## src/rtl/csa_pkg.sv

```systemverilog
// Shared types and constant helpers for the carry-save tap-sum accumulator.
package csa_pkg;

   typedef enum logic [1:0] {
      ACCUM   = 2'd0,
      RESOLVE = 2'd1,
      OUTPUT  = 2'd2
   } state_t;

   function automatic int n_chunks(input int acc_width, input int chunk);
      return (acc_width + chunk - 1) / chunk;
   endfunction

   function automatic longint sat_max(input int width);
      return (64'sd1 <<< (width - 1)) - 64'sd1;
   endfunction

   function automatic longint sat_min(input int width);
      return -(64'sd1 <<< (width - 1));
   endfunction

   localparam int     WIDTH_DEFAULT = 32;
   localparam longint SAT_MAX       = sat_max(WIDTH_DEFAULT);
   localparam longint SAT_MIN       = sat_min(WIDTH_DEFAULT);

endpackage

```

## src/rtl/csa_compress_3to2.sv

```systemverilog
// ACC_WIDTH-bit 3:2 carry-save compressor; carry output is already weighted (shifted left).
module csa_compress_3to2 #(
   parameter int W = 40
) (
   input  logic [W-1:0] a,
   input  logic [W-1:0] b,
   input  logic [W-1:0] x,
   output logic [W-1:0] s,
   output logic [W-1:0] c
);

   assign s = a ^ b ^ x;
   assign c = ((a & b) | (a & x) | (b & x)) << 1;

endmodule

```

## src/rtl/csa_accumulator.sv

```systemverilog
// Streaming carry-save tap-sum accumulator with chunked carry-propagate resolve.
// Optional CSA_SAT_EN: saturate the resolved sum to the signed WIDTH range instead of wrapping.
module csa_accumulator
   import csa_pkg::*;
#(
   parameter int WIDTH     = 32,
   parameter int ACC_WIDTH = 40,
   parameter int CHUNK     = 8
) (
   input  logic             clk,
   input  logic             rst,
   input  logic             in_valid,
   output logic             in_ready,
   input  logic [WIDTH-1:0] in_data,
   input  logic             in_last,
   output logic             out_valid,
   input  logic             out_ready,
   output logic [WIDTH-1:0] out_data
);

   localparam int N     = n_chunks(ACC_WIDTH, CHUNK);
   localparam int PAD_W = N * CHUNK;
   localparam int KW    = (N > 1) ? $clog2(N) : 1;
`ifdef CSA_SAT_EN
   localparam int RES_W = ACC_WIDTH;
`else
   localparam int RES_W = WIDTH;
`endif

   state_t               state;
   logic [ACC_WIDTH-1:0] s_q, c_q, x, s_d, c_d;
   logic [KW-1:0]        k;
   logic                 carry;
   logic [RES_W-1:0]     result;
   logic [PAD_W-1:0]     s_pad, c_pad;
   logic [CHUNK:0]       chunk_sum;

   assign x = ACC_WIDTH'($signed(in_data));

   csa_compress_3to2 #(.W(ACC_WIDTH)) u_compress (
      .a (s_q),
      .b (c_q),
      .x (x),
      .s (s_d),
      .c (c_d)
   );

   // Zero padding lets the top chunk use the same slice width; its overflow is never stored.
   assign s_pad     = PAD_W'(s_q);
   assign c_pad     = PAD_W'(c_q);
   assign chunk_sum = {1'b0, s_pad[int'(k)*CHUNK +: CHUNK]}
                    + {1'b0, c_pad[int'(k)*CHUNK +: CHUNK]}
                    + (CHUNK+1)'(carry);

   always_ff @(posedge clk or posedge rst) begin
      if (rst) begin
         state     <= ACCUM;
         s_q       <= '0;
         c_q       <= '0;
         k         <= '0;
         carry     <= 1'b0;
         result    <= '0;
         in_ready  <= 1'b1;
         out_valid <= 1'b0;
      end else begin
         case (state)
            ACCUM: begin
               if (in_valid && in_ready) begin
                  s_q <= s_d;
                  c_q <= c_d;
                  if (in_last) begin
                     state    <= RESOLVE;
                     k        <= '0;
                     carry    <= 1'b0;
                     in_ready <= 1'b0;
                  end
               end
            end
            RESOLVE: begin
               for (int i = 0; i < RES_W; i++)
                  if (i / CHUNK == int'(k)) result[i] <= chunk_sum[i % CHUNK];
               carry <= chunk_sum[CHUNK];
               if (int'(k) == N - 1) begin
                  state     <= OUTPUT;
                  out_valid <= 1'b1;
               end else begin
                  k <= k + 1'b1;
               end
            end
            OUTPUT: begin
               if (out_ready) begin
                  s_q       <= '0;
                  c_q       <= '0;
                  out_valid <= 1'b0;
                  in_ready  <= 1'b1;
                  state     <= ACCUM;
               end
            end
            default: state <= ACCUM;
         endcase
      end
   end

`ifdef CSA_SAT_EN
   localparam logic signed [ACC_WIDTH-1:0] MAX_A = ACC_WIDTH'(sat_max(WIDTH));
   localparam logic signed [ACC_WIDTH-1:0] MIN_A = ACC_WIDTH'(sat_min(WIDTH));

   always_comb begin
      out_data = result[WIDTH-1:0];
      if ($signed(result) > MAX_A)      out_data = MAX_A[WIDTH-1:0];
      else if ($signed(result) < MIN_A) out_data = MIN_A[WIDTH-1:0];
   end
`else
   assign out_data = result;
`endif

endmodule
```

## config.mk

```make
export PLATFORM = ihp-sg13g2
export DESIGN_NAME = csa_accumulator
export DESIGN_NICKNAME = d
export VERILOG_FILES = /design/src/rtl/csa_pkg.sv /design/src/rtl/csa_compress_3to2.sv /design/src/rtl/csa_accumulator.sv
export SDC_FILE = /design/constraint.sdc
export NUM_CORES = 1
export LEC_CHECK = 0
export BUFFER_PORTS_ARGS = -buffer_cell sg13g2_buf_1
export CAP_MARGIN = 0
export CORE_ASPECT_RATIO = 1.75
export CORE_MARGIN = 18
export CORE_UTILIZATION = 42
export DETAILED_ROUTE_END_ITERATION = 8
export PLACE_DENSITY = 0.72
export SYNTH_ARGS = -nofsm -noshare
export SYNTH_HDL_FRONTEND = slang
export SYNTH_SLANG_ARGS = --single-unit
```

## constraint.sdc

```tcl
create_clock -name clk -period 5.8 [get_ports clk]
set_clock_uncertainty 0.1 [all_clocks]
set_input_delay 0.58 -clock clk [delete_from_list [all_inputs] [get_ports clk]]
set_output_delay 0.58 -clock clk [all_outputs]
set_load 0.005 [all_outputs]
```

==> metrics.txt, run 1 <==
Final period util 0.432; RSZ-0062 raised after global routing no; hold path startpoint out_data[2]$_DFFE_PP0P_; H-tree depth 5; vias in the first global route 5737; DR iter-0 viols 359; Hold Buf Count CTS 0; Root Buffer buf_8; Clock power frac 0.305; DRT Wirelength 25.1 mm; fin crit period 2510 ps; clock tree sinks 119; FMAX 0.399 GHz; Hold Vio Cnt, Final 0; CTS max path bufs 3; Mean Syn Cell Area 16.9 um2; Syn Nets 773; most frequent cells in the layout nor2_1, buf_1, dfrbpq_1, xnor2_1; Sw Ratio 0.264; Yosys cell types 32; failing checks fanout limit; nets 905; P_sw 0.994 mW; startpoint types flop; max-fanout violation count 1; Crit Path Max Fanout 8; Worst EP arrival 2630 ps; end of the worst hold path out_data[2]$_DFFE_PP0P_; routability cong. 0.493; Worst EP required 5930 ps; Setup Fix Bufs, Post-CTS 0; outcome finished with violations; # rows 59; CP Class flop to flop; power per cell area 262 mW/mm2; CP bufs+invs 3; Post-Syn Area 0.0124 mm2; first-pass GRT wire length 39.6 mm; Final Slew Violations 0; Seq cells post-synth 119; hold slack 179 ps; count of input and output buffers 70; Die X-Extent 166 um; Slew @ Worst Pin 435 ps; router iterations before antenna repair 5; P_int 2.77 mW; worst hold path class flop to flop; VDD IR max 2280 uV; latest clock arrival within the worst-skew pair 360 ps; critical-path cell list buf_1 -> buf_1 -> buf_1 -> mux2_1 -> a22oi_1 -> a221oi_1 -> a221oi_1 -> a221oi_1 -> xnor2_1 -> o21ai_1; synth warn 1; Reg-to-Reg Start k[1]$_DFFE_PP0P_; Inserted Clock Buffers 49; final setup violation count 0; CP max-delay cell a221oi_1; diodes inserted 0; Post-DP HPWL 19.1 mm; DIE AREA 0.0437 mm2; Via Count 5666; CP endpoint kind flop; Critical Path Source k[1]$_DFFE_PP0P_; share of power burned in registers 0.461; Initial Util 0.429; flop2flop setup slack 3290 ps; layout cell share with drive strength beyond 1 0.0629; Die Y 263 um; Core Region 0.0289 mm2; sequential area share after synthesis 0.470; Top Family by Delay on Critical Path compound AO/OA/AOI/OAI gates; Via density 6.48; TNS Setup 0 ps; # resized after CTS 0; combinational fraction of design power 0.234; commonest non-fill, non-tap cell in the layout nor2_1; R2R depth 10; Hold Crit Depth 2; Area Overhead vs Synth 15.9%; total gr overflow 0; I/O pin cnt 71; largest net degree at the start of global routing 17; tap cell count 0; Lkg Pwr 998 nW; DRC 0; total global-route track usage 0.0795; CP max stage delay 380 ps; max_slew headroom 0.827; Antenna Nets Post-Route 0; Most used DFF post-synth dfrbpq_1; initial antenna violation count 0; register clock-pin slew on the reported worst setup and hold paths 20 ps; worst r2r dst out_data[6]$_DFFE_PP0P_; Gate Count Post-Synth 736; Avg WL per Cell 28.6 um; CTS tree done; Max Cap Viol 0
==> cells in the mapped netlist, drive strengths merged (2+ instances only) <==
library cell  count  area share
a21o             52       0.053
a21oi            51       0.037
a221oi            8      0.0094
a22oi             9      0.0079
and2             17       0.012
buf              47       0.042
dfrbpq          119        0.47
inv              10      0.0045
mux2             20       0.030
mux4              8       0.025
nand2            46       0.027
nand2b            6      0.0044
nand3             8      0.0058
nand3b            5      0.0051
nand4             2      0.0018
nor2            131       0.077
nor2b             9      0.0066
nor3             40       0.029
o21ai            45       0.033
xnor2            88        0.10
xor2             11       0.013
==> cell type report <==
type / instances / area (um2)
Fill cell: 1632 / 14500
Clock inverter: 9 / 49.0
Clock buffer: 49 / 1500
Inverter: 10 / 56.2
Timing Repair Buffer: 128 / 929
Sequential cell: 119 / 5830
Multi-Input combinational cell: 560 / 6010
==> flip-flops by register name, indices dropped and copies added (netlist names) <==
register / flops
c_pad: 39
carry: 1
in_ready: 1
k: 3
out_data: 32
out_valid: 1
s_pad: 40
state: 2
==> worst min-delay path: cells and delay by family (launching register included) <==
kind | cells | cell delay, ps
compound gates | 1 | 40
flops | 1 | 170
simple gates | 1 | 30
==> power by group through the flow <==
stage	Clock, mW	Combinational [mW]	Sequential (mW)
final	1.15	0.882	1.74
after global placement	0	0.856	1.74
after floorplan	0	0.751	1.66
after CTS	1.16	0.880	1.74
after detailed placement	0	0.870	1.75
after global routing	1.20	0.978	1.77
==> how the worst max path moves through the flow <==
stage,to,slack [ps],depth (start not counted)
final,out_data[6]$_DFFE_PP0P_,3290,10
after detailed placement,out_data[6]$_DFFE_PP0P_,3320,10
after global placement,out_data[6]$_DFFE_PP0P_,3420,10
after CTS,out_data[31]$_DFFE_PP0P_,3320,10
after floorplan,c_pad[10]$_DFFE_PP0P_,2870,1
after global routing,out_data[15]$_DFFE_PP0P_,3060,10
==> cell families (layout without fill, tap and decap cells) <==
kind of cell	after synthesis	in the layout	synth area share
compound gates	165	165	0.141
xor+xnor	99	99	0.116
buf+inv	57	196	0.0461
flops	119	119	0.470
mux	28	28	0.0543
simple gates	268	268	0.173
==> metal layers <==
metal | share of wire | GRT usage | wire, um | vias up
Metal1 | - | - | - | 2882
Metal2 | 0.55 | 0.222 | 13800 | 2625
Metal3 | 0.40 | 0.110 | 10100 | 159
Metal4 | 0.046 | 0.000732 | 1140 | 0
Metal5 | 0 | 0 | 0 | -
==> metrics by stage <==
step	util	total power, mW	area [um2]	std cells	setup WS (ps)
2_1_floorplan	-	2.41	12400	736	2870
3_3_place_gp	0.444	2.60	12800	817	3420
3_5_place_dp	0.444	2.62	12800	817	3320
4_1_cts	0.497	3.78	14400	875	3320
5_1_grt	0.497	3.95	14400	875	3060
6_report	0.497	3.77	14400	875	3290
No activity file was read; power rests on OpenSTA's default activity.
==> run 2: changes to the inputs <==
==> constraint.sdc (replaced) <==
create_clock -name clk -period 2.4 [get_ports clk]
set_clock_uncertainty 0.1 [all_clocks]
set_input_delay 0.24 -clock clk [delete_from_list [all_inputs] [get_ports clk]]
set_output_delay 0.24 -clock clk [all_outputs]
set_load 0.005 [all_outputs]
==> run 2 against run 1 <==
Net effect:
- the flow still finishes with violations (fanout limit)
- via count down 0.28%
- critical path depth grew 3
- die area did not move
- final cell count increased by 2.6%
- sequential cell count unchanged
- final area up 1.5%
- worst hold slack got worse by 110 ps
- sequential power up 140%
- count of clock-buffer cells in the layout is the same
- largest cell class unchanged
- highest routed layer unchanged
==> metrics.txt, run 2 (synthesized netlist as in run 1, its figures left out) <==
CP max stage delay 240 ps (-140 ps); largest net degree at the start of global routing 17 (unchanged); Via Count 5650 (-0.28%); first-pass GRT wire length 39.4 mm (-0.51%); H-tree depth 5 (unchanged); max reg flops 40 (unchanged); max_slew headroom 0.800 (-0.0268); fin crit period 2160 ps (-343 ps); count of input and output buffers 70 (unchanged); CP endpoint kind flop; Post-DP HPWL 19.7 mm (+3.1%); diodes inserted 0 (unchanged); startpoint types flop; Inserted Clock Buffers 49 (unchanged); P_sw 2.40 mW (+140%); Worst EP required 2530 ps (-3400 ps); Sw Ratio 0.263 (-0.000568); CP bufs+invs 5 (+2); CTS tree done; Initial Util 0.429 (unchanged); DRC 0 (unchanged); CP Class flop to flop; Root Buffer buf_8; Hold Vio Cnt, Final 0 (unchanged); layout cell share with drive strength beyond 1 0.0668 (+0.00396); router iterations before antenna repair 5 (unchanged); Lkg Pwr 984 nW (-1.5%); Worst EP arrival 2290 ps (-340 ps); Slew @ Worst Pin 502 ps (+67.3 ps); P_int 6.73 mW (+140%); DP Worst Slack 152 ps (-3160 ps); VDD IR max 7390 uV (+220%); CTS max path bufs 3 (unchanged); clock tree sinks 119 (unchanged); Area Overhead vs Synth 17.6%; latest clock arrival within the worst-skew pair 370 ps (about the same); combinational fraction of design power 0.239 (+0.005); failing checks fanout limit; commonest non-fill, non-tap cell in the layout buf_1; Avg WL per Cell 28.5 um (-0.48%); DIE AREA 0.0437 mm2 (unchanged); Die X-Extent 166 um (unchanged); routability cong. 0.487 (-1.4%); share of power burned in registers 0.457 (-0.004); # fillers 1645 (+0.80%); nets 928 (+2.5%); Crit Path Max Fanout 8 (unchanged); Antenna Nets Post-Route 0 (unchanged); Die Y 263 um (unchanged); worst hold path class input pin to flop; CP max-delay cell dfrbpq_1; Final Slew Violations 0 (unchanged); initial antenna violation count 0 (unchanged); TNS Setup 0 ps (unchanged); tap cell count 0 (unchanged); Setup WS post-layout 238 ps (-3060 ps); I/O pin cnt 71 (unchanged); Clock power frac 0.304 (about the same); register clock-pin slew on the reported worst setup and hold paths 20 ps (about the same); FMAX 0.462 GHz (+16%); DRT Wirelength 25.6 mm (+2.1%); Max Cap Viol 0 (unchanged); # resized after CTS 0 (unchanged); DR iter-0 viols 289 (-19%); RSZ-0062 raised after global routing no; max-fanout violation count 1 (unchanged); total gr overflow 0 (unchanged); most frequent cells in the layout buf_1, nor2_1, dfrbpq_1, xnor2_1; critical-path cell list buf_2 -> buf_1 -> nand3b_1 -> a21o_1 -> nand4_1 -> a21o_2 -> a221oi_1 -> buf_2 -> a221oi_1 -> buf_2 -> buf_1 -> a221oi_1 -> a22oi_1; outcome finished with violations; power per cell area 626 mW/mm2 (+140%); total global-route track usage 0.0796 (+0.000135); vias in the first global route 5660 (-1.3%); Top Family by Delay on Critical Path compound AO/OA/AOI/OAI gates; # rows 59 (unchanged); final setup violation count 0 (unchanged); hold slack 64.6 ps (-115 ps); Core Region 0.0289 mm2 (unchanged); fin area 0.0146 mm2 (+1.5%); Final period util 0.901 (+0.469); Via density 6.29 (-2.8%); DP Area 0.0130 mm2 (+1.1%)
[run 2: cell types whose count changed in the layout (fill, tap and decap cells not counted)]
cell           delta
buf_1            +16
buf_2             +3
buf_8             +1
dlygate4sd3_1     +3
inv_1             -1
inv_2             +1
[run 2: metrics by stage]
step | utilization | power, mW | std cells
after floorplan | - | 5.82 | 736
after global placement | 0.448 | 6.31 | 832
after detailed placement | 0.449 | 6.36 | 834
after CTS | 0.504 | 9.15 | 895
after global routing | 0.505 | 9.57 | 898
final | 0.505 | 9.14 | 898
[run 2: final timing paths]
check                           slack [ps]                        to  cells after the start                      from
worst max-delay path                   240         carry$_DFFE_PP0P_                     13          k[1]$_DFFE_PP0P_
worst min-delay path                    60     c_pad[20]$_DFFE_PP0P_                      4               in_data[19]
worst max register to register         240         carry$_DFFE_PP0P_                     13          k[1]$_DFFE_PP0P_
worst min register to register         180  out_data[18]$_DFFE_PP0P_                      2  out_data[18]$_DFFE_PP0P_
max in group asynchronous             1440   out_data[0]$_DFFE_PP0P_                      5                       rst
min in group asynchronous              190     c_pad[25]$_DFFE_PP0P_                      3                       rst
[run 2: area by class of cell]
type	count	area, um2	share of cell area
clock inverter	9	49.0	0.00336
sequential	119	5830	0.400
clock buffer	49	1500	0.103
inverter	10	58.1	0.00398
timing repair buffer	151	1140	0.0785
multi-input combinational	560	6010	0.412
[run 2: power by group through the flow]
stage               Combinational [mW]  Clock [mW]  Sequential, mW
finish                            2.19        2.78            4.17
CTS                               2.18        2.79            4.18
global placement                  2.12           0            4.19
detailed placement                2.16           0            4.20
global route                      2.42        2.90            4.25
floorplan                         1.82           0            4.01
[run 2: metal layers]
metal | vias to the layer above | track usage | part of all wire | wire length [um]
Metal1 | 2933 | - | - | -
Metal2 | 2567 | 0.223 | 0.56 | 14400
Metal3 | 150 | 0.110 | 0.40 | 10200
Metal4 | 0 | 0.000732 | 0.039 | 1000
Metal5 | - | 0 | 0 | 0
[run 2: worst register-to-register path: stages, from the launching register on]
cell and delay, ps:
dfrbpq_1 240, buf_2 160, buf_1 180, nand3b_1 110, a21o_1 130, nand4_1 120
a21o_2 190, a221oi_1 130, buf_2 130, a221oi_1 70, buf_2 110, buf_1 90
a221oi_1 150, a22oi_1 110
[run 2: timing repair]
| item | 4_1_cts | 5_1_grt |
|---|---|---|
| endpoints found under the hold margin | 3 | 0 |
| setup buffers | 0 | 3 |
| hold buffers | 3 | 0 |
| setup endpoints to repair | 0 | 9 |
==> run 3: changes to the inputs <==
==> constraint.sdc (replaced) <==
create_clock -name clk -period 2.34 [get_ports clk]
set_clock_uncertainty 0.1 [all_clocks]
set_input_delay 0.234 -clock clk [delete_from_list [all_inputs] [get_ports clk]]
set_output_delay 0.234 -clock clk [all_outputs]
set_load 0.005 [all_outputs]
==> run 3 against run 2 <==
Net effect:
- critical endpoint is now out_data[6]$_DFFE_PP0P_
- largest power group unchanged
- final cell count fell by 0.89%
- sequential power rose by 3%
- register-to-register slack got worse by 40 ps
- global-route usage rose by 0.18 points
- sequential share of layout area rose by 0.15 points
- critical path depth fell by 3
- count of clock-buffer cells in the layout did not move
- worst setup slack got worse by 45 ps
- highest routed layer unchanged
- total power rose by 2.3%
- the flow still finishes with violations (fanout limit)
==> metrics.txt, run 3 (synthesized netlist as in run 1, its figures left out) <==
DRT Wirelength 25.5 mm (-0.36%); startpoint types flop; layout cell share with drive strength beyond 1 0.0742 (+0.00734); CTS tree done; Inserted Clock Buffers 49 (unchanged); nets 920 (-0.86%); I/O pin cnt 71 (unchanged); Avg WL per Cell 28.7 um (+0.54%); CP endpoint kind flop; RSZ-0062 raised after global routing no; power per cell area 643 mW/mm2 (+2.7%); outcome finished with violations; Worst EP required 2470 ps (-60 ps); worst hold path class input pin to flop; CP Class flop to flop; final setup violation count 0 (unchanged); TNS Setup 0 ps (unchanged); Slew @ Worst Pin 298 ps (-204 ps); dpl cells 828 (-0.72%); first-pass GRT wire length 40.3 mm (+2.1%); count of input and output buffers 70 (unchanged); Hold Vio Cnt, Final 0 (unchanged); H-tree depth 5 (unchanged); hold slack 57.5 ps (-7.07 ps); Die X-Extent 166 um (unchanged); max-fanout violation count 1 (unchanged); Die Y 263 um (unchanged); DRC 0 (unchanged); largest net degree at the start of global routing 17 (unchanged); Core Region 0.0289 mm2 (unchanged); DR iter-0 viols 306 (+5.9%); Final Slew Violations 0 (unchanged); Final period util 0.918 (+0.0166); register clock-pin slew on the reported worst setup and hold paths 20 ps (about the same); # rows 59 (unchanged); Root Buffer buf_8; routability cong. 0.490 (+0.64%); Worst EP arrival 2280 ps (about the same); fin crit period 2150 ps (-15.3 ps); # resized after CTS 0 (unchanged); vias in the first global route 5684 (+0.42%); Antenna Nets Post-Route 0 (unchanged); Via density 6.34 (+0.83%); total global-route track usage 0.0814 (+0.00180); max_slew headroom 0.881 (+0.0813); FMAX 0.466 GHz (+0.71%); DIE AREA 0.0437 mm2 (unchanged); commonest non-fill, non-tap cell in the layout nor2_1; Crit Path Max Fanout 8 (unchanged); total gr overflow 0 (unchanged); failing checks fanout limit; Area Overhead vs Synth 17.2%; tap cell count 0 (unchanged); diodes inserted 0 (unchanged); router iterations before antenna repair 4 (-1); Via Count 5646 (-0.071%); total power 9.35 mW (+2.3%); CTS max path bufs 3 (unchanged); Initial Util 0.429 (unchanged); Lkg Pwr 988 nW (+0.41%); VDD IR max 6750 uV (-8.6%); most frequent cells in the layout nor2_1, buf_1, dfrbpq_1, xnor2_1; Max Cap Viol 0 (unchanged); clock tree sinks 119 (unchanged); initial antenna violation count 0 (unchanged); latest clock arrival within the worst-skew pair 370 ps (about the same); max reg flops 40 (unchanged); fin cells 890 (-0.89%); Post-DP HPWL 19.8 mm (+0.34%)
[run 3: worst max-delay path, cell delays in order (launching register included)]
cell      delay [ps]
dfrbpq_1         270
buf_1            180
mux2_1           190
a22oi_1          140
nand4_1          130
a21o_2           190
a221oi_1         290
a221oi_1         150
buf_4            120
xnor2_1          150
o21ai_1          110
[run 3: worst paths after layout]
kind / startpoint / to / slack (ps) / cells past startpoint
min reg2reg: out_data[13]$_DFFE_PP0P_ / out_data[13]$_DFFE_PP0P_ / 180 / 2
max reg2reg: k[1]$_DFFE_PP0P_ / out_data[6]$_DFFE_PP0P_ / 190 / 10
min in group asynchronous: rst / s_pad[5]$_DFFE_PP0P_ / 410 / 3
min: in_data[0] / s_pad[0]$_DFFE_PP0P_ / 60 / 4
max: k[1]$_DFFE_PP0P_ / out_data[6]$_DFFE_PP0P_ / 190 / 10
max in group asynchronous: rst / c_pad[15]$_DFFE_PP0P_ / 1150 / 6
[run 3: timing repair]
item / 4_1_cts / 5_1_grt
setup endpoints to repair: 0 / 5
setup buffers: 0 / 1
hold buffers: 1 / 2
endpoints found under the hold margin: 1 / 2
[run 3: stage by stage]
step	setup slack [ps]	utilization	cell area (um2)
6_report	193	0.503	14500
5_1_grt	24.3	0.503	14500
4_1_cts	160	0.501	14500
3_5_place_dp	153	0.447	12900
3_3_place_gp	209	0.447	12900
2_1_floorplan	493	-	12400
[run 3: per-layer routing]
layer | part of all wire | up-vias | wire, um | track usage
Metal1 | - | 2911 | - | -
Metal2 | 0.57 | 2603 | 14500 | 0.227
Metal3 | 0.39 | 132 | 10000 | 0.111
Metal4 | 0.036 | 0 | 908 | 0.00335
Metal5 | 0 | - | 0 | 0
[run 3: final cells by class]
type / count / area [um2]
multi-input combinational: 560 / 6010
fill: 1655 / 14400
clock inverter: 9 / 49.0
clock buffer: 49 / 1500
inverter: 10 / 58.1
sequential: 119 / 5830
timing repair buffer: 143 / 1090
[run 3: where the power goes]
group          total [mW]  switching [mW]  internal, mW
Combinational        2.21            1.13          1.08
Sequential           4.30           0.518          3.78
Clock                2.84           0.803          2.03
Total                9.35            2.45          6.89
